## config.mk

```make
export PLATFORM = ihp-sg13g2
export DESIGN_NAME = note_player_flat
export DESIGN_NICKNAME = d
export VERILOG_FILES = /design/src/rtl/note_pkg.sv /design/src/rtl/note_player_if.sv /design/src/rtl/note_period_rom.sv /design/src/rtl/note_player.sv /design/src/flat_wrapper.sv
export SDC_FILE = /design/constraint.sdc
export NUM_CORES = 1
export LEC_CHECK = 0
export BUFFER_PORTS_ARGS = -buffer_cell sg13g2_buf_2
export CORE_UTILIZATION = 31
export CTS_BUF_LIST = sg13g2_buf_2
export DETAILED_ROUTE_END_ITERATION = 10
export SYNTH_ARGS = -nofsm -noshare
export SYNTH_HDL_FRONTEND = slang
export SYNTH_SLANG_ARGS = --single-unit
```

## constraint.sdc

```tcl
create_clock -name clk -period 4 [get_ports clk]
set_input_delay 0.4 -clock clk [delete_from_list [all_inputs] [get_ports clk]]
set_output_delay 0.4 -clock clk [all_outputs]
set_load 0.03 [all_outputs]
```

## src/rtl/note_pkg.sv

```systemverilog
// Shared types and constants for the composition-grid playback path.
package note_pkg;

    localparam int N_SLOTS     = 40;
    localparam int NUM_PITCHES = 36;
    localparam int SAMPLE_RATE = 48000;

    typedef logic [5:0] note_t;

    typedef enum logic [1:0] {
        S_IDLE  = 2'd0,
        S_FETCH = 2'd1,
        S_LOAD  = 2'd2,
        S_PLAY  = 2'd3
    } player_state_t;

endpackage

```

## src/rtl/note_player_if.sv

```systemverilog
// Note RAM read port and codec sample port seen by the player.
interface note_player_if;
    import note_pkg::*;

    note_t       ram_addr;
    note_t       ram_rdata;
    logic        write_ready;
    logic        write;
    logic [23:0] audio_out;

    modport master (output ram_addr, write, audio_out, input ram_rdata, write_ready);
    modport slave  (input ram_addr, write, audio_out, output ram_rdata, write_ready);
endinterface

```

## src/rtl/note_period_rom.sv

```systemverilog
// Note value to square-wave half-period (in 48 kHz samples); 0 marks a rest.
module note_period_rom
    import note_pkg::*;
(
    input  note_t      note_i,
    output logic [6:0] half_o
);

    // Table of round(24000 / f) for C4..B6
    always_comb begin
        half_o = 7'd0;
        case (note_i)
            6'd0:  half_o = 7'd92;  6'd1:  half_o = 7'd87;  6'd2:  half_o = 7'd82;
            6'd3:  half_o = 7'd77;  6'd4:  half_o = 7'd73;  6'd5:  half_o = 7'd69;
            6'd6:  half_o = 7'd65;  6'd7:  half_o = 7'd61;  6'd8:  half_o = 7'd58;
            6'd9:  half_o = 7'd55;  6'd10: half_o = 7'd51;  6'd11: half_o = 7'd49;
            6'd12: half_o = 7'd46;  6'd13: half_o = 7'd43;  6'd14: half_o = 7'd41;
            6'd15: half_o = 7'd39;  6'd16: half_o = 7'd36;  6'd17: half_o = 7'd34;
            6'd18: half_o = 7'd32;  6'd19: half_o = 7'd31;  6'd20: half_o = 7'd29;
            6'd21: half_o = 7'd27;  6'd22: half_o = 7'd26;  6'd23: half_o = 7'd24;
            6'd24: half_o = 7'd23;  6'd25: half_o = 7'd22;  6'd26: half_o = 7'd20;
            6'd27: half_o = 7'd19;  6'd28: half_o = 7'd18;  6'd29: half_o = 7'd17;
            6'd30: half_o = 7'd16;  6'd31: half_o = 7'd15;  6'd32: half_o = 7'd14;
            6'd33: half_o = 7'd14;  6'd34: half_o = 7'd13;  6'd35: half_o = 7'd12;
            default: half_o = 7'd0;
        endcase
    end

endmodule

```

## src/rtl/note_player.sv

```systemverilog
// Playback engine: walks the note RAM slot by slot, one beat per note,
// streaming a square wave at each note's pitch to the codec.
module note_player #(
    parameter int          N_SLOTS     = 40,
    parameter int          BEAT_CYCLES = 12_500_000,
    parameter logic [23:0] AMPLITUDE   = 24'h10_0000
) (
    input  logic          clk,
    input  logic          reset,
    input  logic          start,
    input  logic          stop,
    input  logic          loop,
    input  logic [5:0]    i_note,
    note_player_if.master bus,
    output logic [5:0]    play_pos,
    output logic          playing,
    output logic          done
);
    import note_pkg::*;

    localparam logic [23:0] BEAT_LAST = 24'(BEAT_CYCLES - 1);
    localparam logic [23:0] NEG_AMP   = ~AMPLITUDE + 24'd1;
    localparam logic [5:0]  SLOT_MAX  = 6'(N_SLOTS);

    player_state_t state_q, state_d;
    note_t         pos_q, pos_d, cur_note_q, cur_note_d;
    logic [23:0]   beat_q, beat_d, audio_q, audio_d;
    logic [6:0]    phase_q, phase_d, half_s;
    logic          pol_q, pol_d, done_q, done_d, playing_q;
    logic          wr_s, more_s;
    logic [5:0]    n_eff_s;

    note_period_rom u_rom (.note_i(cur_note_q), .half_o(half_s));

    assign wr_s    = bus.write_ready & ~reset;
    assign n_eff_s = (i_note > SLOT_MAX) ? SLOT_MAX : i_note;
    assign more_s  = ({1'b0, pos_q} + 7'd1) < {1'b0, n_eff_s};

    assign bus.write     = wr_s;
    assign bus.ram_addr  = pos_q;
    assign bus.audio_out = audio_q;
    assign play_pos      = pos_q;
    assign playing       = playing_q;
    assign done          = done_q;

    // Sequencer next state, beat/phase counters and next audio sample
    always_comb begin
        state_d    = state_q;
        pos_d      = pos_q;
        cur_note_d = cur_note_q;
        beat_d     = beat_q;
        phase_d    = phase_q;
        pol_d      = pol_q;
        audio_d    = 24'd0;
        done_d     = 1'b0;
        case (state_q)
            S_IDLE: begin
                if (start && (i_note != 6'd0)) begin
                    state_d = S_FETCH;
                    pos_d   = 6'd0;
                end else begin
                    state_d = S_IDLE;
                end
            end
            S_FETCH: state_d = S_LOAD;
            S_LOAD: begin
                cur_note_d = bus.ram_rdata;
                beat_d     = 24'd0;
                phase_d    = 7'd0;
                pol_d      = 1'b1;
                state_d    = S_PLAY;
            end
            S_PLAY: begin
                beat_d  = beat_q + 24'd1;
                audio_d = audio_q;
                if ((half_s != 7'd0) && wr_s) begin
                    audio_d = pol_q ? AMPLITUDE : NEG_AMP;
                    if (phase_q == half_s - 7'd1) begin
                        phase_d = 7'd0;
                        pol_d   = ~pol_q;
                    end else begin
                        phase_d = phase_q + 7'd1;
                    end
                end else begin
                    phase_d = phase_q;
                end
                // Beat boundary: audio drops to silence during the next fetch
                if (beat_q == BEAT_LAST) begin
                    audio_d = 24'd0;
                    if (more_s) begin
                        pos_d   = pos_q + 6'd1;
                        state_d = S_FETCH;
                    end else if (loop) begin
                        pos_d   = 6'd0;
                        state_d = S_FETCH;
                    end else begin
                        pos_d   = 6'd0;
                        done_d  = 1'b1;
                        state_d = S_IDLE;
                    end
                end else begin
                    state_d = S_PLAY;
                end
            end
            default: begin
                state_d = S_IDLE;
                pos_d   = 6'd0;
            end
        endcase
        if (stop && (state_q != S_IDLE)) begin
            state_d = S_IDLE;
            pos_d   = 6'd0;
            done_d  = 1'b0;
            audio_d = 24'd0;
        end else begin
            done_d = done_d;
        end
    end

    // State and output registers
    always_ff @(posedge clk) begin
        if (reset) begin
            state_q    <= S_IDLE;
            pos_q      <= 6'd0;
            cur_note_q <= 6'd0;
            beat_q     <= 24'd0;
            phase_q    <= 7'd0;
            pol_q      <= 1'b1;
            audio_q    <= 24'd0;
            done_q     <= 1'b0;
            playing_q  <= 1'b0;
        end else begin
            state_q    <= state_d;
            pos_q      <= pos_d;
            cur_note_q <= cur_note_d;
            beat_q     <= beat_d;
            phase_q    <= phase_d;
            pol_q      <= pol_d;
            audio_q    <= audio_d;
            done_q     <= done_d;
            playing_q  <= (state_d != S_IDLE);
        end
    end

endmodule

```

## src/flat_wrapper.sv

```systemverilog
// flat-port wrapper written by rule: the top's interface ports become plain ports
module note_player_flat import note_pkg::*;
#(
    parameter int          N_SLOTS     = 40,
    parameter int          BEAT_CYCLES = 12_500_000,
    parameter logic [23:0] AMPLITUDE   = 24'h10_0000
)
  (clk, reset, start, stop, loop, i_note, play_pos, playing, done, bus_ram_addr, bus_write, bus_audio_out, bus_ram_rdata, bus_write_ready);
  note_player_if bus_i ();
  input  logic clk;
  input  logic reset;
  input  logic start;
  input  logic stop;
  input  logic loop;
  input  logic [5:0] i_note;
  output logic [5:0] play_pos;
  output logic playing;
  output logic done;
  output wire logic [$bits(bus_i.ram_addr)-1:0] bus_ram_addr;
  output wire logic [$bits(bus_i.write)-1:0] bus_write;
  output wire logic [$bits(bus_i.audio_out)-1:0] bus_audio_out;
  input wire logic [$bits(bus_i.ram_rdata)-1:0] bus_ram_rdata;
  input wire logic [$bits(bus_i.write_ready)-1:0] bus_write_ready;
  assign bus_ram_addr = bus_i.ram_addr;
  assign bus_write = bus_i.write;
  assign bus_audio_out = bus_i.audio_out;
  assign bus_i.ram_rdata = bus_ram_rdata;
  assign bus_i.write_ready = bus_write_ready;
  note_player #(.N_SLOTS(N_SLOTS), .BEAT_CYCLES(BEAT_CYCLES), .AMPLITUDE(AMPLITUDE)) u_core (.clk(clk), .reset(reset), .start(start), .stop(stop), .loop(loop), .i_note(i_note), .bus(bus_i), .play_pos(play_pos), .playing(playing), .done(done));
endmodule
```

## ihp-sg13g2_excerpts/config.mk

```make
# Excerpt of ihp-sg13g2/config.mk
# A value set with ?= is a default, which the design's own settings replace.
export DONT_USE_CELLS += \
sg13g2_lgcp_1 \
sg13g2_sighold \
sg13g2_slgcp_1 \
sg13g2_dfrbp_2
export CORE_MARGIN ?= 17.5
export PLACE_DENSITY ?= 0.65
export MIN_ROUTING_LAYER    ?= Metal2
export MAX_ROUTING_LAYER    ?= Metal5
```

## ihp-sg13g2_excerpts/tech.lef

```lef
# Excerpt of ihp-sg13g2/lef/sg13g2_tech.lef
LAYER Metal2
  TYPE ROUTING ;
  DIRECTION VERTICAL ;
  PITCH 0.48 ;
  WIDTH 0.20 ;
END Metal2
LAYER Metal3
  TYPE ROUTING ;
  DIRECTION HORIZONTAL ;
  PITCH 0.42 ;
  WIDTH 0.20 ;
END Metal3
LAYER Metal4
  TYPE ROUTING ;
  DIRECTION VERTICAL ;
  PITCH 0.48 ;
  WIDTH 0.20 ;
END Metal4
LAYER Metal5
  TYPE ROUTING ;
  DIRECTION HORIZONTAL ;
  PITCH 0.42 ;
  WIDTH 0.20 ;
END Metal5
# Excerpt of ihp-sg13g2/lef/sg13g2_stdcell.lef
SITE CoreSite
  CLASS CORE ;
  SIZE 0.48 BY 3.78 ;
END CoreSite
```

## ihp-sg13g2_excerpts/setRC.tcl

```tcl
# Excerpt of ihp-sg13g2/setRC.tcl
# kohm/um and pF/um, for estimates until the routed wires are extracted.
set_layer_rc -layer Metal2 -resistance 2.53519E-03 -capacitance 1.69121E-04
set_layer_rc -layer Metal3 -resistance 1.54329E-03 -capacitance 1.82832E-04
set_layer_rc -layer Metal4 -resistance 6.31424E-04 -capacitance 1.66454E-04
set_layer_rc -layer Metal5 -resistance 6.84051E-04 -capacitance 8.57431E-05
set_wire_rc -signal -resistance 2.07259E-03 -capacitance 1.73072E-04
set_wire_rc -clock -resistance 2.48603E-03 -capacitance 1.44812E-04
```

## ihp-sg13g2_excerpts/cells.lib

```liberty
/* Excerpt of the cell library that the flow read, with its values unchanged. Cells: for some kinds
   of gate, the type with the most instances after synthesis (run 1). Some cells of the worst setup
   path after synthesis (run 1) are included. Some of that path's arcs have their delay table, with
   only the index points near the path's slews and loads. Where several tables fit an arc's edges,
   the slowest sets its delay; tables that set no delay on this path are left out. The other tables
   are samples, cut to their first index points. Other cells, attributes and tables are omitted. */
/* ihp-sg13g2/lib/sg13g2_stdcell_typ_1p20V_25C.lib */
library (sg13g2_stdcell_typ_1p20V_25C) {
  delay_model : table_lookup;
  capacitive_load_unit (1,pf);
  leakage_power_unit : "1pW";
  time_unit : "1ns";
  voltage_unit : "1V";
  input_threshold_pct_fall : 50;
  input_threshold_pct_rise : 50;
  nom_temperature : 25;
  nom_voltage : 1.2;
  output_threshold_pct_fall : 50;
  output_threshold_pct_rise : 50;
  slew_lower_threshold_pct_fall : 20;
  slew_lower_threshold_pct_rise : 20;
  slew_upper_threshold_pct_fall : 80;
  slew_upper_threshold_pct_rise : 80;
  operating_conditions (sg13g2_stdcell_typ_1p20V_25C) {
    process : 1;
    temperature : 25;
    voltage : 1.2;
  }
  power_lut_template (POWER_7x7ds1) {
    variable_1 : input_transition_time;
    variable_2 : total_output_net_capacitance;
  }
  lu_table_template (TIMING_DELAY_7x7ds1) {
    variable_1 : input_net_transition;
    variable_2 : total_output_net_capacitance;
  }
  power_lut_template (passive_POWER_7x1ds1) {
    variable_1 : input_transition_time;
  }
  cell (sg13g2_a21oi_1) {
    area : 9.072;
    cell_leakage_power : 114.477;
    pin (Y) {
      direction : "output";
      function : "!((A1*A2)+B1)";
      internal_power () {
        related_pin : "B1";
        rise_power (POWER_7x7ds1) {
          index_1 ("0.0186, 0.0966");
          index_2 ("0.001, 0.0234");
          values ( \
            "0.00220478, 0.00264468", \
            "0.00214634, 0.00240001" \
          );
        }
      }
    }
    pin (A1) {
      direction : "input";
      capacitance : 0.00301392;
    }
    pin (A2) {
      direction : "input";
      capacitance : 0.00304949;
    }
    pin (B1) {
      direction : "input";
      capacitance : 0.00287829;
    }
  }
  cell (sg13g2_a221oi_1) {
    area : 14.5152;
    pin (Y) {
      direction : "output";
      function : "!((A1*A2)+(B1*B2)+C1)";
      timing () {
        related_pin : "A1";
        timing_sense : negative_unate;
        timing_type : combinational;
        when : "(A2 * !B1 * !B2 * !C1)";
        cell_fall (TIMING_DELAY_7x7ds1) {
          index_1 ("0.0186, 0.0966, 0.174");
          index_2 ("0.001, 0.0234, 0.039");
          values ( \
            "0.0513112, 0.151401, 0.216943", \
            "0.0874307, 0.193523, 0.25923", \
            "0.111719, 0.232021, 0.300224" \
          );
        }
      }
    }
    pin (A1) {
      direction : "input";
      capacitance : 0.00296655;
    }
    pin (A2) {
      direction : "input";
      capacitance : 0.00300247;
    }
    pin (B1) {
      direction : "input";
      capacitance : 0.00292453;
    }
    pin (B2) {
      direction : "input";
      capacitance : 0.00302059;
    }
    pin (C1) {
      direction : "input";
      capacitance : 0.0028559;
    }
  }
  cell (sg13g2_and3_1) {
    area : 12.7008;
    pin (X) {
      direction : "output";
      function : "(A*B*C)";
      timing () {
        related_pin : "C";
        timing_sense : positive_unate;
        timing_type : combinational;
        cell_rise (TIMING_DELAY_7x7ds1) {
          index_1 ("0.0186, 0.0966");
          index_2 ("0.001, 0.0234, 0.039");
          values ( \
            "0.102966, 0.178324, 0.22243", \
            "0.132, 0.208011, 0.252019" \
          );
        }
      }
    }
    pin (A) {
      direction : "input";
      capacitance : 0.00253572;
    }
    pin (B) {
      direction : "input";
      capacitance : 0.00251441;
    }
    pin (C) {
      direction : "input";
      capacitance : 0.00252248;
    }
  }
  cell (sg13g2_buf_16) {
    area : 45.36;
    pin (X) {
      direction : "output";
      function : "A";
      timing () {
        related_pin : "A";
        timing_sense : positive_unate;
        timing_type : combinational;
        cell_rise (TIMING_DELAY_7x7ds1) {
          index_1 ("0.0966, 0.174, 0.3294, 0.6408");
          index_2 ("0.001, 0.3744");
          values ( \
            "0.09361, 0.168776", \
            "0.118026, 0.195208", \
            "0.153532, 0.234971", \
            "0.20233, 0.294003" \
          );
        }
      }
    }
    pin (A) {
      direction : "input";
      capacitance : 0.0170499;
    }
  }
  cell (sg13g2_dfrbpq_1) {
    area : 48.9888;
    cell_leakage_power : 510.516;
    pin (Q) {
      direction : "output";
      function : "IQ";
    }
    pin (CLK) {
      direction : "input";
      capacitance : 0.00276968;
      internal_power () {
        rise_power (passive_POWER_7x1ds1) {
          index_1 ("0.0186, 0.0966");
          values ( \
            "0.0110468, 0.0106605" \
          );
        }
      }
    }
    pin (D) {
      direction : "input";
      capacitance : 0.00141962;
    }
    pin (RESET_B) {
      direction : "input";
      capacitance : 0.00508666;
    }
    ff (IQ,IQN) {
      clear : "RESET_B'";
      clocked_on : "CLK";
      next_state : "D";
    }
  }
  cell (sg13g2_nand3_1) {
    area : 9.072;
    pin (Y) {
      direction : "output";
      function : "!(A*B*C)";
      timing () {
        related_pin : "A";
        timing_sense : negative_unate;
        timing_type : combinational;
        cell_fall (TIMING_DELAY_7x7ds1) {
          index_1 ("0.0186, 0.0966, 0.174");
          index_2 ("0.001, 0.0234, 0.039");
          values ( \
            "0.0439296, 0.180243, 0.273306", \
            "0.0694206, 0.217081, 0.310674", \
            "0.0856332, 0.252329, 0.347774" \
          );
        }
      }
    }
    pin (A) {
      direction : "input";
      capacitance : 0.00287977;
    }
    pin (B) {
      direction : "input";
      capacitance : 0.00300949;
    }
    pin (C) {
      direction : "input";
      capacitance : 0.00297917;
    }
  }
  cell (sg13g2_nor2_1) {
    area : 7.2576;
    cell_leakage_power : 82.9235;
    pin (Y) {
      direction : "output";
      function : "!(A+B)";
    }
    pin (A) {
      direction : "input";
      capacitance : 0.00304068;
    }
    pin (B) {
      direction : "input";
      capacitance : 0.00291906;
    }
  }
  cell (sg13g2_nor2b_1) {
    area : 9.072;
    pin (Y) {
      direction : "output";
      function : "!(A+!B_N)";
      timing () {
        related_pin : "B_N";
        timing_sense : positive_unate;
        timing_type : combinational;
        cell_fall (TIMING_DELAY_7x7ds1) {
          index_1 ("0.0966, 0.174, 0.3294");
          index_2 ("0.001, 0.0234");
          values ( \
            "0.0923238, 0.147495", \
            "0.113054, 0.169206", \
            "0.141796, 0.200574" \
          );
        }
      }
    }
    pin (A) {
      direction : "input";
      capacitance : 0.00292348;
    }
    pin (B_N) {
      direction : "input";
      capacitance : 0.00226593;
    }
  }
  cell (sg13g2_o21ai_1) {
    area : 9.072;
    cell_leakage_power : 126.64;
    pin (Y) {
      direction : "output";
      function : "!((A1+A2)*B1)";
      timing () {
        related_pin : "A1";
        timing_sense : negative_unate;
        timing_type : combinational;
        cell_rise (TIMING_DELAY_7x7ds1) {
          index_1 ("0.0186, 0.0966");
          index_2 ("0.001, 0.0234");
          values ( \
            "0.0668415, 0.223627", \
            "0.0953483, 0.256032" \
          );
        }
      }
    }
    pin (A1) {
      direction : "input";
      capacitance : 0.00337155;
    }
    pin (A2) {
      direction : "input";
      capacitance : 0.0033406;
    }
    pin (B1) {
      direction : "input";
      capacitance : 0.00320963;
    }
  }
}
```

== The excerpt's cells in the synthesized netlist (run 1) ==
{| class="wikitable"
|+ Instances and area
! cell !! number !! area of all instances (um2)
|-
| dfrbpq_1 || 57 || 2792.4
|-
| nor2_1 || 56 || 406.4
|-
| a21oi_1 || 53 || 480.8
|-
| o21ai_1 || 45 || 408.2
|-
| nand3_1 || 35 || 317.5
|-
| nor2b_1 || 16 || 145.2
|-
| a221oi_1 || 7 || 101.6
|-
| and3_1 || 4 || 50.8
|-
| buf_16 || 1 || 45.4
|-
| types not in the excerpt (33) || 297 || 3134.8
|-
| all cells || 571 || 7883.1
|}

== Worst setup path after synthesis (run 1), arc by arc ==
Ideal clock, no wire load.

* Path type: flip-flop to flip-flop
* Launch clock arrival: 0.0000 ns

{| class="wikitable"
|+ Arc by arc
! cell !! pins !! transitions !! slew at the input (ns) !! fanout !! load capacitance (pF) !! cell delay (ns) !! arrival at the output (ns)
|-
| dfrbpq_1 || CLK -> Q || rise -> rise || 0.0000 || 3 || 0.0496 || 0.2854 || 0.2854
|-
| buf_16 || A -> X || rise -> rise || 0.2082 || 8 || 0.0233 || 0.1305 || 0.4159
|-
| and3_1 || C -> X || rise -> rise || 0.0290 || 1 || 0.0087 || 0.1328 || 0.5487
|-
| buf_8 || A -> X || rise -> rise || 0.0539 || 8 || 0.0239 || 0.0820 || 0.6307
|-
| a221oi_1 || A1 -> Y || rise -> fall || 0.0270 || 4 || 0.0105 || 0.0980 || 0.7287
|-
| nor2b_1 || B_N -> Y || fall -> fall || 0.1076 || 1 || 0.0030 || 0.1001 || 0.8288
|-
| a221oi_1 || A2 -> Y || fall -> rise || 0.0261 || 1 || 0.0039 || 0.1470 || 0.9758
|-
| buf_4 || A -> X || rise -> rise || 0.1220 || 9 || 0.0266 || 0.1437 || 1.1195
|-
| nand3_1 || A -> Y || rise -> fall || 0.0473 || 1 || 0.0033 || 0.0676 || 1.1871
|-
| o21ai_1 || A1 -> Y || fall -> rise || 0.0622 || 1 || 0.0014 || 0.0857 || 1.2728
|}

* Arrival time: 1.2728 ns
* Data required time: 3.8730 ns
* Setup slack: 2.6002 ns

==> results.py, run 1 <==
metrics = {
    "setup_path": {
        "critPathMaxFanout": 8,
        "worst_r2r_endpoint": "u_core.u_rom.half_o[0]$_DFF_P_",
        "worst_ep_required_time_ps": 4200,
        "cp-end-kind": "register",
        "cp_cell_sequence": "nand2b_1 > buf_1 > mux2_1 > nand2_2 > inv_4 > buf_1 > nor3_2 > nand3_1 > a22oi_1",
        "crit_path_top_delay_cell": "nand2b_1",
        "cp.arrival_ps": 1930,
        "r2r_cells": 9,
        "cp.buffers_inverters": 3,
        "rr_startpoint": "u_core.state_q[1]$_SDFF_PP0_",
        "cp_common_cell": "buf_1",
        "crit_type": "reg2reg",
        "cp-start-kind": "register",
        "rrSetupSlack_ps": 2270,
        "slowest_delay_ps": 280,
        "crit_family": "simple AND/OR/NAND/NOR gates",
    },
    "place": {
        "place.gp.congestion": 0.4993,
        "placed_area_um2": 8201,
        "place_inst": 644,
        "numPortBuffers": 36,
        "dp_hpwl_mm": 11.29,
    },
    "die": {
        "initial_core_util": 0.3202,
        "num_io_pins": 57,
        "core_area_um2": 24620,
        "die_h_um": 194.5,
        "num_rows": 41,
        "die_x_um": 194.5,
        "tap-cell-count": 0,
        "dieArea_um2": 37820,
    },
    "pwr": {
        "power_frac_clock": 0.205,
        "p_sw_mw": 0.2123,
        "netSwitchingFraction": 0.1918,
        "power_density_nw_per_um2": 131.9,
        "comb_power_share": 0.092,
        "irDropWorstVdd_v": 0.001737,
        "p_seq_frac": 0.703,
        "p_int_mw": 0.8935,
        "power.leakage_nw": 1028,
    },
    "run_status": {
        "violations": "max-fanout violations",
        "status": "complete, but fails checks",
    },
    "hold_path": {
        "min_path_type": "in2reg",
        "whs_endpoint": "u_core.state_q[1]$_SDFF_PP0_",
        "hold_start": "stop",
        "holdPathStages": 2,
    },
    "logic_synthesis": {
        "synth_area_per_cell_um2": 13.81,
        "synth_top_area_share": 0.3542,
        "synthTopCellsByArea": "dfrbpq_1, a21oi_1, o21ai_1, nor2_1, nand3_1",
        "synth_comb_area_leader": "simple AND/OR/NAND/NOR gates",
        "syn_area_um2": 7884,
        "ys_ff_latch": 57,
        "synthXorXnorAreaFrac": 0.02394,
        "muxShareOfSynthArea": 0.03475,
        "yosysWarningCount": 1,
        "ys.flop_type": "dfrbpq_1",
        "synth_top_area_cell": "dfrbpq_1",
        "ys_types": 42,
        "synthTopCellsByCount": "dfrbpq_1, nor2_1, a21oi_1, o21ai_1, buf_1",
        "synth_simple_gate_area_frac": 0.3142,
        "yosysSeqAreaShare": 0.3542,
        "synth.most_common_cell": "dfrbpq_1",
        "syn_inst": 571,
        "synth_compound_gate_area_share": 0.1537,
    },
    "sta": {
        "worst_pin_slew_ps": 391.1,
        "clock_skew_ps": 11.36,
        "rsz0062_at_grt": "false",
        "hold_violations": 0,
        "fmax_mhz": 578.3,
        "period_needed_ps": 1729,
        "relSlewSlack": 0.8440,
        "holdWs_ps": 220.8,
        "drv_fanout": 1,
        "fin_crit_sh": 0.4323,
        "setup_viol": 0,
        "fin_tns_setup_ps": 0,
        "maxSlewViolCount": 0,
    },
    "cells_and_area": {
        "multiInputGateArea_um2": 4151,
        "finish.instance_area_um2": 8393,
        "antenna_cells": 0,
        "nets": 681,
        "stdcell_count": 668,
        "syn2layout_area_growth_pct": 6.467,
        "nFillCells": 1683,
        "post-route-util": 0.3409,
        "regArea_um2": 2792,
        "drive_above_1_share": 0.1093,
    },
    "routing": {
        "postRouteAntennaNets": 0,
        "wl_per_cell_um": 21.39,
        "drtIter0Drc": 208,
        "vias_per_cell": 5.853,
        "post-route-drc-count": 0,
        "drt_first_pass_iters": 4,
        "vias": 3910,
        "wl_mm": 14.29,
    },
    "cts": {
        "ctsResizeCount": 0,
        "cts.sinks": 57,
        "post-cts-setup-buffer-count": 0,
        "clk_pin_slew_worst_paths_ps": 60,
        "htreeDepth": 4,
        "cts_max_path_buffers": 2,
        "hold_buffers": 0,
        "cts_made_buffers": 17,
        "cts-root-buf": "buf_2",
        "clock_latency_ps": 340,
        "cts_tree": "done",
    },
    "grt": {
        "grt_overflow": 0,
        "track_usage": 0.05168,
        "grt_pass1_wl_mm": 23.35,
        "antenna_found_initial": 0,
        "grt_max_degree": 17,
        "grt_pass1_vias": 3984,
    },
    "run": {
        "cap_violations": 0,
    },
}
==> sequential cells by signal, summed over array words and instances, names as in the netlist <==
signal,flops
u_core.beat_q,24
u_core.bus.audio_out,2
u_core.bus.ram_addr,6
u_core.cur_note_q,6
u_core.done,1
u_core.phase_q,7
u_core.playing,1
u_core.pol_q,1
u_core.state_q,2
u_core.u_rom.half_o,7
==> cell type report <==
cell class	count	share of cell area
repair buffers	69	0.06744
tie cells	77	0.06658
clock buffers	17	0.01837
clock inverters	7	0.004540
inverters	23	0.01578
flip-flops and latches	57	0.3327
multi-input cells	418	0.4946
==> cell usage in the layout, fill, tap and decap left out, types with 4 or more instances in the layout <==
cell type	n
xnor2_1	6
nor4_1	10
inv_1	28
a21o_1	6
or3_1	4
nor2b_1	16
and3_1	4
and2_1	16
a221oi_1	7
or2_1	8
nor2_1	56
nand2_1	38
buf_1	33
nand3_1	35
buf_2	53
nor3_1	15
tielo	20
nand2b_1	14
a21oi_1	53
tiehi	57
nand3b_1	5
mux2_1	14
xor2_1	7
nand4_1	23
nor4_2	4
dfrbpq_1	57
o21ai_1	45
a22oi_1	12
==> how the worst max path moves through the flow <==
stage / from / end / slack, ps / depth (start not counted)
global placement: i_note[5] / u_core.bus.ram_addr[2]$_SDFFE_PP0P_ / 2310 / 9
finish: u_core.state_q[1]$_SDFF_PP0_ / u_core.u_rom.half_o[0]$_DFF_P_ / 2270 / 9
floorplan: u_core.bus.ram_addr[2]$_SDFFE_PP0P_ / u_core.bus.ram_addr[2]$_SDFFE_PP0P_ / 2600 / 9
global route: u_core.state_q[1]$_SDFF_PP0_ / u_core.u_rom.half_o[0]$_DFF_P_ / 2100 / 9
CTS: u_core.state_q[1]$_SDFF_PP0_ / u_core.u_rom.half_o[0]$_DFF_P_ / 2280 / 9
detailed placement: i_note[5] / u_core.bus.ram_addr[4]$_SDFFE_PP0P_ / 2240 / 9
==> worst reg2reg max path: stages, from the launching register on <==
cell	delay (ps)
dfrbpq_1	240
nand2b_1	280
buf_1	240
mux2_1	190
nand2_2	100
inv_4	40
buf_1	130
nor3_2	170
nand3_1	110
a22oi_1	100
==> per-layer routing <==
metal | part of all wire | wire length (um) | up-vias | GRT usage
Metal1 | - | - | 2115 | -
Metal2 | 0.51 | 7342 | 1714 | 0.1274
Metal3 | 0.45 | 6496 | 79 | 0.08396
Metal4 | 0.031 | 445 | 2 | 0
Metal5 | 0.00035 | 5 | - | 0
==> per-stage QoR <==
step                setup WS (ps)  total power [mW]
floorplan                    2600            0.8733
global placement             2306            0.8886
detailed placement           2235            0.8899
CTS                          2285             1.116
global route                 2105             1.153
finish                       2271             1.107
==> cells by family (layout without fill, tap and decap cells) <==
family / Yosys count / after routing
buf+inv: 94 / 116
simple gates: 266 / 266
compound gates: 124 / 124
mux: 15 / 15
xor+xnor: 13 / 13
flops: 57 / 57
other cells: 2 / 77
==> power groups by stage <==
stage	sequential [mW]	combinational, mW	clock (mW)
2_1_floorplan	0.790	0.0837	0
3_3_place_gp	0.790	0.0989	0
3_5_place_dp	0.790	0.0999	0
4_1_cts	0.777	0.100	0.239
5_1_grt	0.777	0.114	0.263
6_report	0.778	0.102	0.227
Power figures use the tool's default switching activity.
==> inputs of run 2 (changes only) <==
Settings changed: ABC_AREA set to 1.
Clock period 4 ns to 1.7 ns, I/O delays scaled along.
==> run 2 against run 1 <==
The flow still finishes with violations (max-fanout violations). Total power grew 140%. Non-clock buffer count grew 9. Flip-flop and latch count is the same. Critical endpoint is now u_core.beat_q[23]$_SDFFE_PP0P_. Routed wire length shrank 19%. First-iteration DRC count shrank 37%. Critical path depth grew 3. Clock power grew 130%. Worst hold slack lost 130 ps. Sequential share of layout area grew 4.0 points.
==> results.py, run 2 <==
metrics = {
    "run_status": {
        "status": "complete, but fails checks",
        "violations": "max-fanout violations",
    },
    "run": {
        "cap_violations": 0,
    },
    "cells_and_area": {
        "top_register": "u_core.beat_q",
        "finish.instance_area_um2": 7510,
        "mostFrequentLayoutCell": "inv_1",
        "stdcell_count": 625,
        "largest_register_ff_count": 24,
        "drive_above_1_share": 0.1344,
        "syn2layout_area_growth_pct": 18.66,
        "final_cell_mix": "inv_1, nand2_1, tiehi, buf_2, dfrbpq_1",
        "post-route-util": 0.3766,
        "nets": 638,
        "antenna_cells": 0,
    },
    "setup_path": {
        "worst_ep_required_time_ps": 1900,
        "cp-end-kind": "register",
        "crit_type": "reg2reg",
        "cp_cell_sequence": "nand2_2 > nor3_2 > nand4_1 > nor3_2 > nand4_1 > nor3_2 > nand4_1 > buf_4 > nor3_2 > nand2_2 > nand2_2 > nor2b_2",
        "critPathMaxFanout": 4,
        "cp-start-kind": "register",
        "slowest_delay_ps": 200,
        "cp.arrival_ps": 1880,
        "cp_common_cell": "nor3_2",
        "crit_path_top_delay_cell": "dfrbpq_2",
    },
    "sta": {
        "hold_violations": 0,
        "period_needed_ps": 1679,
        "relSlewSlack": 0.9028,
        "clock_skew_ps": 10.05,
        "fmax_mhz": 595.7,
        "holdWs_ps": 91.66,
        "worst_slack_ps": 21.38,
        "setup_viol": 0,
        "maxSlewViolCount": 0,
        "worst_pin_slew_ps": 243.8,
        "fin_tns_setup_ps": 0,
        "fin_crit_sh": 0.9874,
        "drv_fanout": 1,
    },
    "logic_synthesis": {
        "synth_top_area_share": 0.4413,
        "yosysWarningCount": 1,
        "ys_types": 30,
        "syn_area_um2": 6329,
        "yosysSeqAreaShare": 0.4413,
        "ys_ff_latch": 57,
        "synthTopCellsByArea": "dfrbpq_1, nand2_1, a21oi_1, inv_1, nor2_1",
        "synth_top_area_cell": "dfrbpq_1",
        "synthTopCellsByCount": "inv_1, nand2_1, dfrbpq_1, nor2_1, a21oi_1",
        "ys.flop_type": "dfrbpq_1",
        "synth_area_per_cell_um2": 13.02,
        "syn_inst": 486,
        "synth.most_common_cell": "inv_1",
    },
    "routing": {
        "vias_per_cell": 5.162,
        "postRouteAntennaNets": 0,
        "drt_first_pass_iters": 4,
        "post-route-drc-count": 0,
        "wl_mm": 11.51,
        "vias": 3226,
        "drtIter0Drc": 131,
        "wl_per_cell_um": 18.42,
    },
    "pwr": {
        "p_sw_mw": 0.4905,
        "fin_total_pwr_mw": 2.620,
        "power.leakage_nw": 792.8,
        "p_int_mw": 2.128,
        "comb_power_share": 0.091,
        "p_seq_frac": 0.707,
        "netSwitchingFraction": 0.1873,
        "irDropWorstVdd_v": 0.006016,
        "power_density_nw_per_um2": 348.8,
        "power_frac_clock": 0.201,
    },
    "die": {
        "core_area_um2": 19940,
        "die_x_um": 177.9,
        "num_io_pins": 57,
        "die_h_um": 177.9,
        "tap-cell-count": 0,
        "dieArea_um2": 31640,
        "initial_core_util": 0.3174,
        "num_rows": 37,
    },
    "cts": {
        "clk_pin_slew_worst_paths_ps": 50,
        "htreeDepth": 4,
        "cts.sinks": 57,
        "cts_made_buffers": 17,
        "cts_tree": "done",
        "cts-root-buf": "buf_2",
        "clock_latency_ps": 320,
        "cts_max_path_buffers": 2,
    },
    "grt": {
        "grt_overflow": 0,
        "grt_pass1_wl_mm": 18.79,
        "grt_max_degree": 17,
        "antenna_found_initial": 0,
        "track_usage": 0.05070,
        "grt_pass1_vias": 3262,
    },
    "hold_path": {
        "min_path_type": "in2reg",
    },
    "place": {
        "placed_area_um2": 7120,
        "dp_hpwl_mm": 9.015,
        "place.gp.congestion": 0.5181,
        "numPortBuffers": 36,
        "place_inst": 586,
        "pre_cts_ws_ps": 53.21,
    },
}
==> run 2: path summary, 6_finish.rpt <==
| kind | to | from | slack (ps) | cells past startpoint |
|---|---|---|---|---|
| setup / recovery | u_core.beat_q[23]$_SDFFE_PP0P_ | u_core.beat_q[1]$_SDFFE_PP0P_ | 20 | 12 |
| hold / removal | u_core.cur_note_q[0]$_SDFFE_PP0P_ | bus_ram_rdata[0] | 90 | 3 |
| setup reg to reg | u_core.beat_q[23]$_SDFFE_PP0P_ | u_core.beat_q[1]$_SDFFE_PP0P_ | 20 | 12 |
| hold reg to reg | u_core.bus.audio_out[20]$_SDFFE_PP0P_ | u_core.bus.audio_out[20]$_SDFFE_PP0P_ | 300 | 2 |
==> run 2: worst max-delay path, delay by kind of cell (launching register included) <==
| family | cells | cell delay [ps] |
|---|---|---|
| AND/OR/NAND/NOR | 11 | 1250 |
| buffers and inverters | 1 | 120 |
| flip-flops | 1 | 200 |
==> run 2: cell type report <==
type	instances	area, um2
Fill cell	1326	12430
Sequential cell	57	2800
Inverter	77	420.9
Timing Repair Buffer	78	667.7
Tie cell	77	558.8
Multi-Input combinational cell	312	2870
Clock inverter	7	38.10
Clock buffer	17	154.2
==> run 2: cells by family (layout without fill, tap and decap cells) <==
kind of cell | Yosys count | count (layout) | share of synthesized area
AOI/OAI and AO/OA | 95 | 95 | 0.1430
xor gates and xnor gates | 17 | 17 | 0.03899
buffers and inverters | 115 | 179 | 0.1107
DFF | 57 | 57 | 0.4413
muxes | 1 | 1 | 0.002867
other | 2 | 77 | 0.002294
and+or+nand+nor | 199 | 199 | 0.2609
==> run 2: what timing repair did <==
item / 4_1_cts / 5_1_grt
hold buffers: 1 / 1
resized for setup: 0 / 16
endpoints found under the setup margin: 0 / 24
endpoints found under the hold margin: 1 / 1
setup buffers: 0 / 13
==> run 2: metal layers <==
layer	routed length, um	share of wire	track usage
Metal2	5996	0.52	0.1195
Metal3	5324	0.46	0.08638
Metal4	189	0.016	0
Metal5	0	0	0
==> run 2: power groups by stage <==
stage	clock [mW]	combinational (mW)	sequential [mW]
after floorplan	0	0.177	1.88
after global placement	0	0.222	1.88
after detailed placement	0	0.227	1.88
after CTS	0.549	0.229	1.85
after global routing	0.612	0.269	1.85
final	0.528	0.239	1.85
==> inputs of run 3 (changes only) <==
Settings changed: BUFFER_PORTS_ARGS -buffer_cell sg13g2_buf_2 to unset, CORE_UTILIZATION 31 to 30, DONT_BUFFER_PORTS set to 1.
==> run 3 against run 2 <==
The flow still finishes with violations (max-fanout violations). First-iteration DRC count increased by 37%. Critical path depth increased by 1. Worst hold slack got worse by 59 ps. Fmax increased by 2.7%. Flip-flop and latch count unchanged. Combinational power decreased by 6%. Via count decreased by 1.7%. Routed wire length decreased by 0.38%. Clock skew about the same. Clock power increased by 0.9%. Sequential share of layout area increased by 1.3 points. Largest power group unchanged.
==> results.py, run 3 (synthesis results as in run 2) <==
metrics = {
    "sta": {
        "fin_crit_sh": 0.9610,
        "setup_viol": 0,
        "hold_violations": 0,
        "fmax_mhz": 612.1,
        "period_needed_ps": 1634,
        "drv_fanout": 1,
        "clock_skew_ps": 10.32,
        "relSlewSlack": 0.8301,
        "worst_pin_slew_ps": 426.1,
        "fin_tns_setup_ps": 0,
        "holdWs_ps": 33.03,
        "maxSlewViolCount": 0,
        "rsz0062_at_grt": "true",
        "worst_slack_ps": 66.24,
    },
    "die": {
        "die_x_um": 180.2,
        "die_h_um": 180.2,
        "dieArea_um2": 32490,
        "num_rows": 38,
        "initial_core_util": 0.3039,
        "tap-cell-count": 0,
        "num_io_pins": 57,
        "core_area_um2": 20820,
    },
    "place": {
        "dp_hpwl_mm": 8.703,
        "place.gp.congestion": 0.5031,
        "numPortBuffers": 0,
        "pre_cts_ws_ps": 50.75,
        "place_inst": 552,
        "placed_area_um2": 6804,
    },
    "routing": {
        "vias": 3170,
        "vias_per_cell": 5.328,
        "postRouteAntennaNets": 0,
        "drt_first_pass_iters": 4,
        "wl_mm": 11.47,
        "drtIter0Drc": 180,
        "post-route-drc-count": 0,
        "wl_per_cell_um": 19.27,
    },
    "grt": {
        "antenna_found_initial": 0,
        "grt_max_degree": 22,
        "grt_overflow": 0,
        "track_usage": 0.04874,
        "grt_pass1_vias": 3145,
        "grt_pass1_wl_mm": 18.62,
    },
    "pwr": {
        "power.leakage_nw": 856.4,
        "comb_power_share": 0.086,
        "irDropWorstVdd_v": 0.008460,
        "power_frac_clock": 0.204,
        "p_int_mw": 2.120,
        "p_seq_frac": 0.711,
        "power_density_nw_per_um2": 360.3,
        "p_sw_mw": 0.4931,
        "fin_total_pwr_mw": 2.614,
        "netSwitchingFraction": 0.1886,
    },
    "cells_and_area": {
        "mostFrequentLayoutCell": "inv_1",
        "final_cell_mix": "inv_1, nand2_1, tiehi, dfrbpq_1, nor2_1",
        "stdcell_count": 595,
        "nets": 608,
        "antenna_cells": 0,
        "finish.instance_area_um2": 7254,
        "top_register": "u_core.beat_q",
        "post-route-util": 0.3484,
        "drive_above_1_share": 0.08235,
        "nFillCells": 1418,
        "largest_register_ff_count": 24,
        "syn2layout_area_growth_pct": 14.62,
    },
    "setup_path": {
        "crit_type": "reg2reg",
        "critPathMaxFanout": 4,
        "cp-end-kind": "register",
        "crit_family": "simple AND/OR/NAND/NOR gates",
        "cp.buffers_inverters": 2,
        "cp.arrival_ps": 1830,
        "worst_ep_required_time_ps": 1900,
        "slowest_delay_ps": 200,
        "crit_path_top_delay_cell": "dfrbpq_2",
        "cp_cell_sequence": "nand2_2 > nor3_2 > nand4_1 > nor3_2 > nand4_1 > nor3_2 > nand2_2 > nor2_2 > buf_1 > inv_2 > nand2_2 > nand3_1 > a21oi_1",
        "cp-start-kind": "register",
    },
    "cts": {
        "cts-root-buf": "buf_2",
        "htreeDepth": 4,
        "clock_latency_ps": 320,
        "cts.sinks": 57,
        "cts_max_path_buffers": 2,
        "cts_made_buffers": 17,
        "clk_pin_slew_worst_paths_ps": 60,
        "cts_tree": "done",
    },
    "run": {
        "cap_violations": 0,
    },
    "hold_path": {
        "min_path_type": "in2reg",
    },
    "run_status": {
        "violations": "max-fanout violations",
        "status": "complete, but fails checks",
    },
}
-- run 3: cell types whose count changed in the layout (fill, tap and decap cells not counted), moves of 2 or more --
| cell | delta |
|---|---|
| buf_2 | -36 |
| buf_1 | +5 |
| dlygate4sd3_1 | +3 |
| buf_4 | -2 |
| inv_1 | -2 |
| inv_2 | +2 |
-- run 3: power by group through the flow --
| stage | sequential, mW | combinational (mW) | clock [mW] |
|---|---|---|---|
| floorplan | 1.88 | 0.177 | 0 |
| global placement | 1.88 | 0.194 | 0 |
| detailed placement | 1.89 | 0.199 | 0 |
| CTS | 1.86 | 0.211 | 0.553 |
| global route | 1.85 | 0.252 | 0.617 |
| finish | 1.86 | 0.224 | 0.533 |
-- run 3: cell type report --
| class | instances | area [um2] | area share |
|---|---|---|---|
| multi-input combinational | 312 | 2883 | 0.3974 |
| sequential | 57 | 2798 | 0.3857 |
| tie | 77 | 558.8 | 0.07704 |
| inverter | 77 | 424.6 | 0.05853 |
| timing repair buffer | 48 | 397.4 | 0.05478 |
| clock buffer | 17 | 154.2 | 0.02126 |
| clock inverter | 7 | 38.10 | 0.005253 |
-- run 3: layer usage --
layer   GRT usage  vias to the layer above  routed length, um
Metal1          -                     1714                  -
Metal2     0.1187                     1374               5796
Metal3    0.08036                       82               5347
Metal4          0                        0                322
Metal5          0                        -                  0
-- run 3: path summary, 6_finish.rpt --
| path | to | slack [ps] | cells past startpoint | from |
|---|---|---|---|---|
| worst max register to register | u_core.beat_q[18]$_SDFFE_PP0P_ | 70 | 13 | u_core.beat_q[1]$_SDFFE_PP0P_ |
| worst min register to register | u_core.beat_q[21]$_SDFFE_PP0P_ | 320 | 2 | u_core.beat_q[21]$_SDFFE_PP0P_ |
| worst min-delay path | u_core.cur_note_q[3]$_SDFFE_PP0P_ | 30 | 2 | bus_ram_rdata[3] |
| worst max-delay path | u_core.beat_q[18]$_SDFFE_PP0P_ | 70 | 13 | u_core.beat_q[1]$_SDFFE_PP0P_ |
-- run 3: what timing repair did --
action / 4_1_cts / 5_1_grt
hold buffers: 4 / 1
setup buffers: 0 / 11
resized for setup: 0 / 20
endpoints found under the setup margin: 0 / 22
hold endpoints to repair: 24 / 1
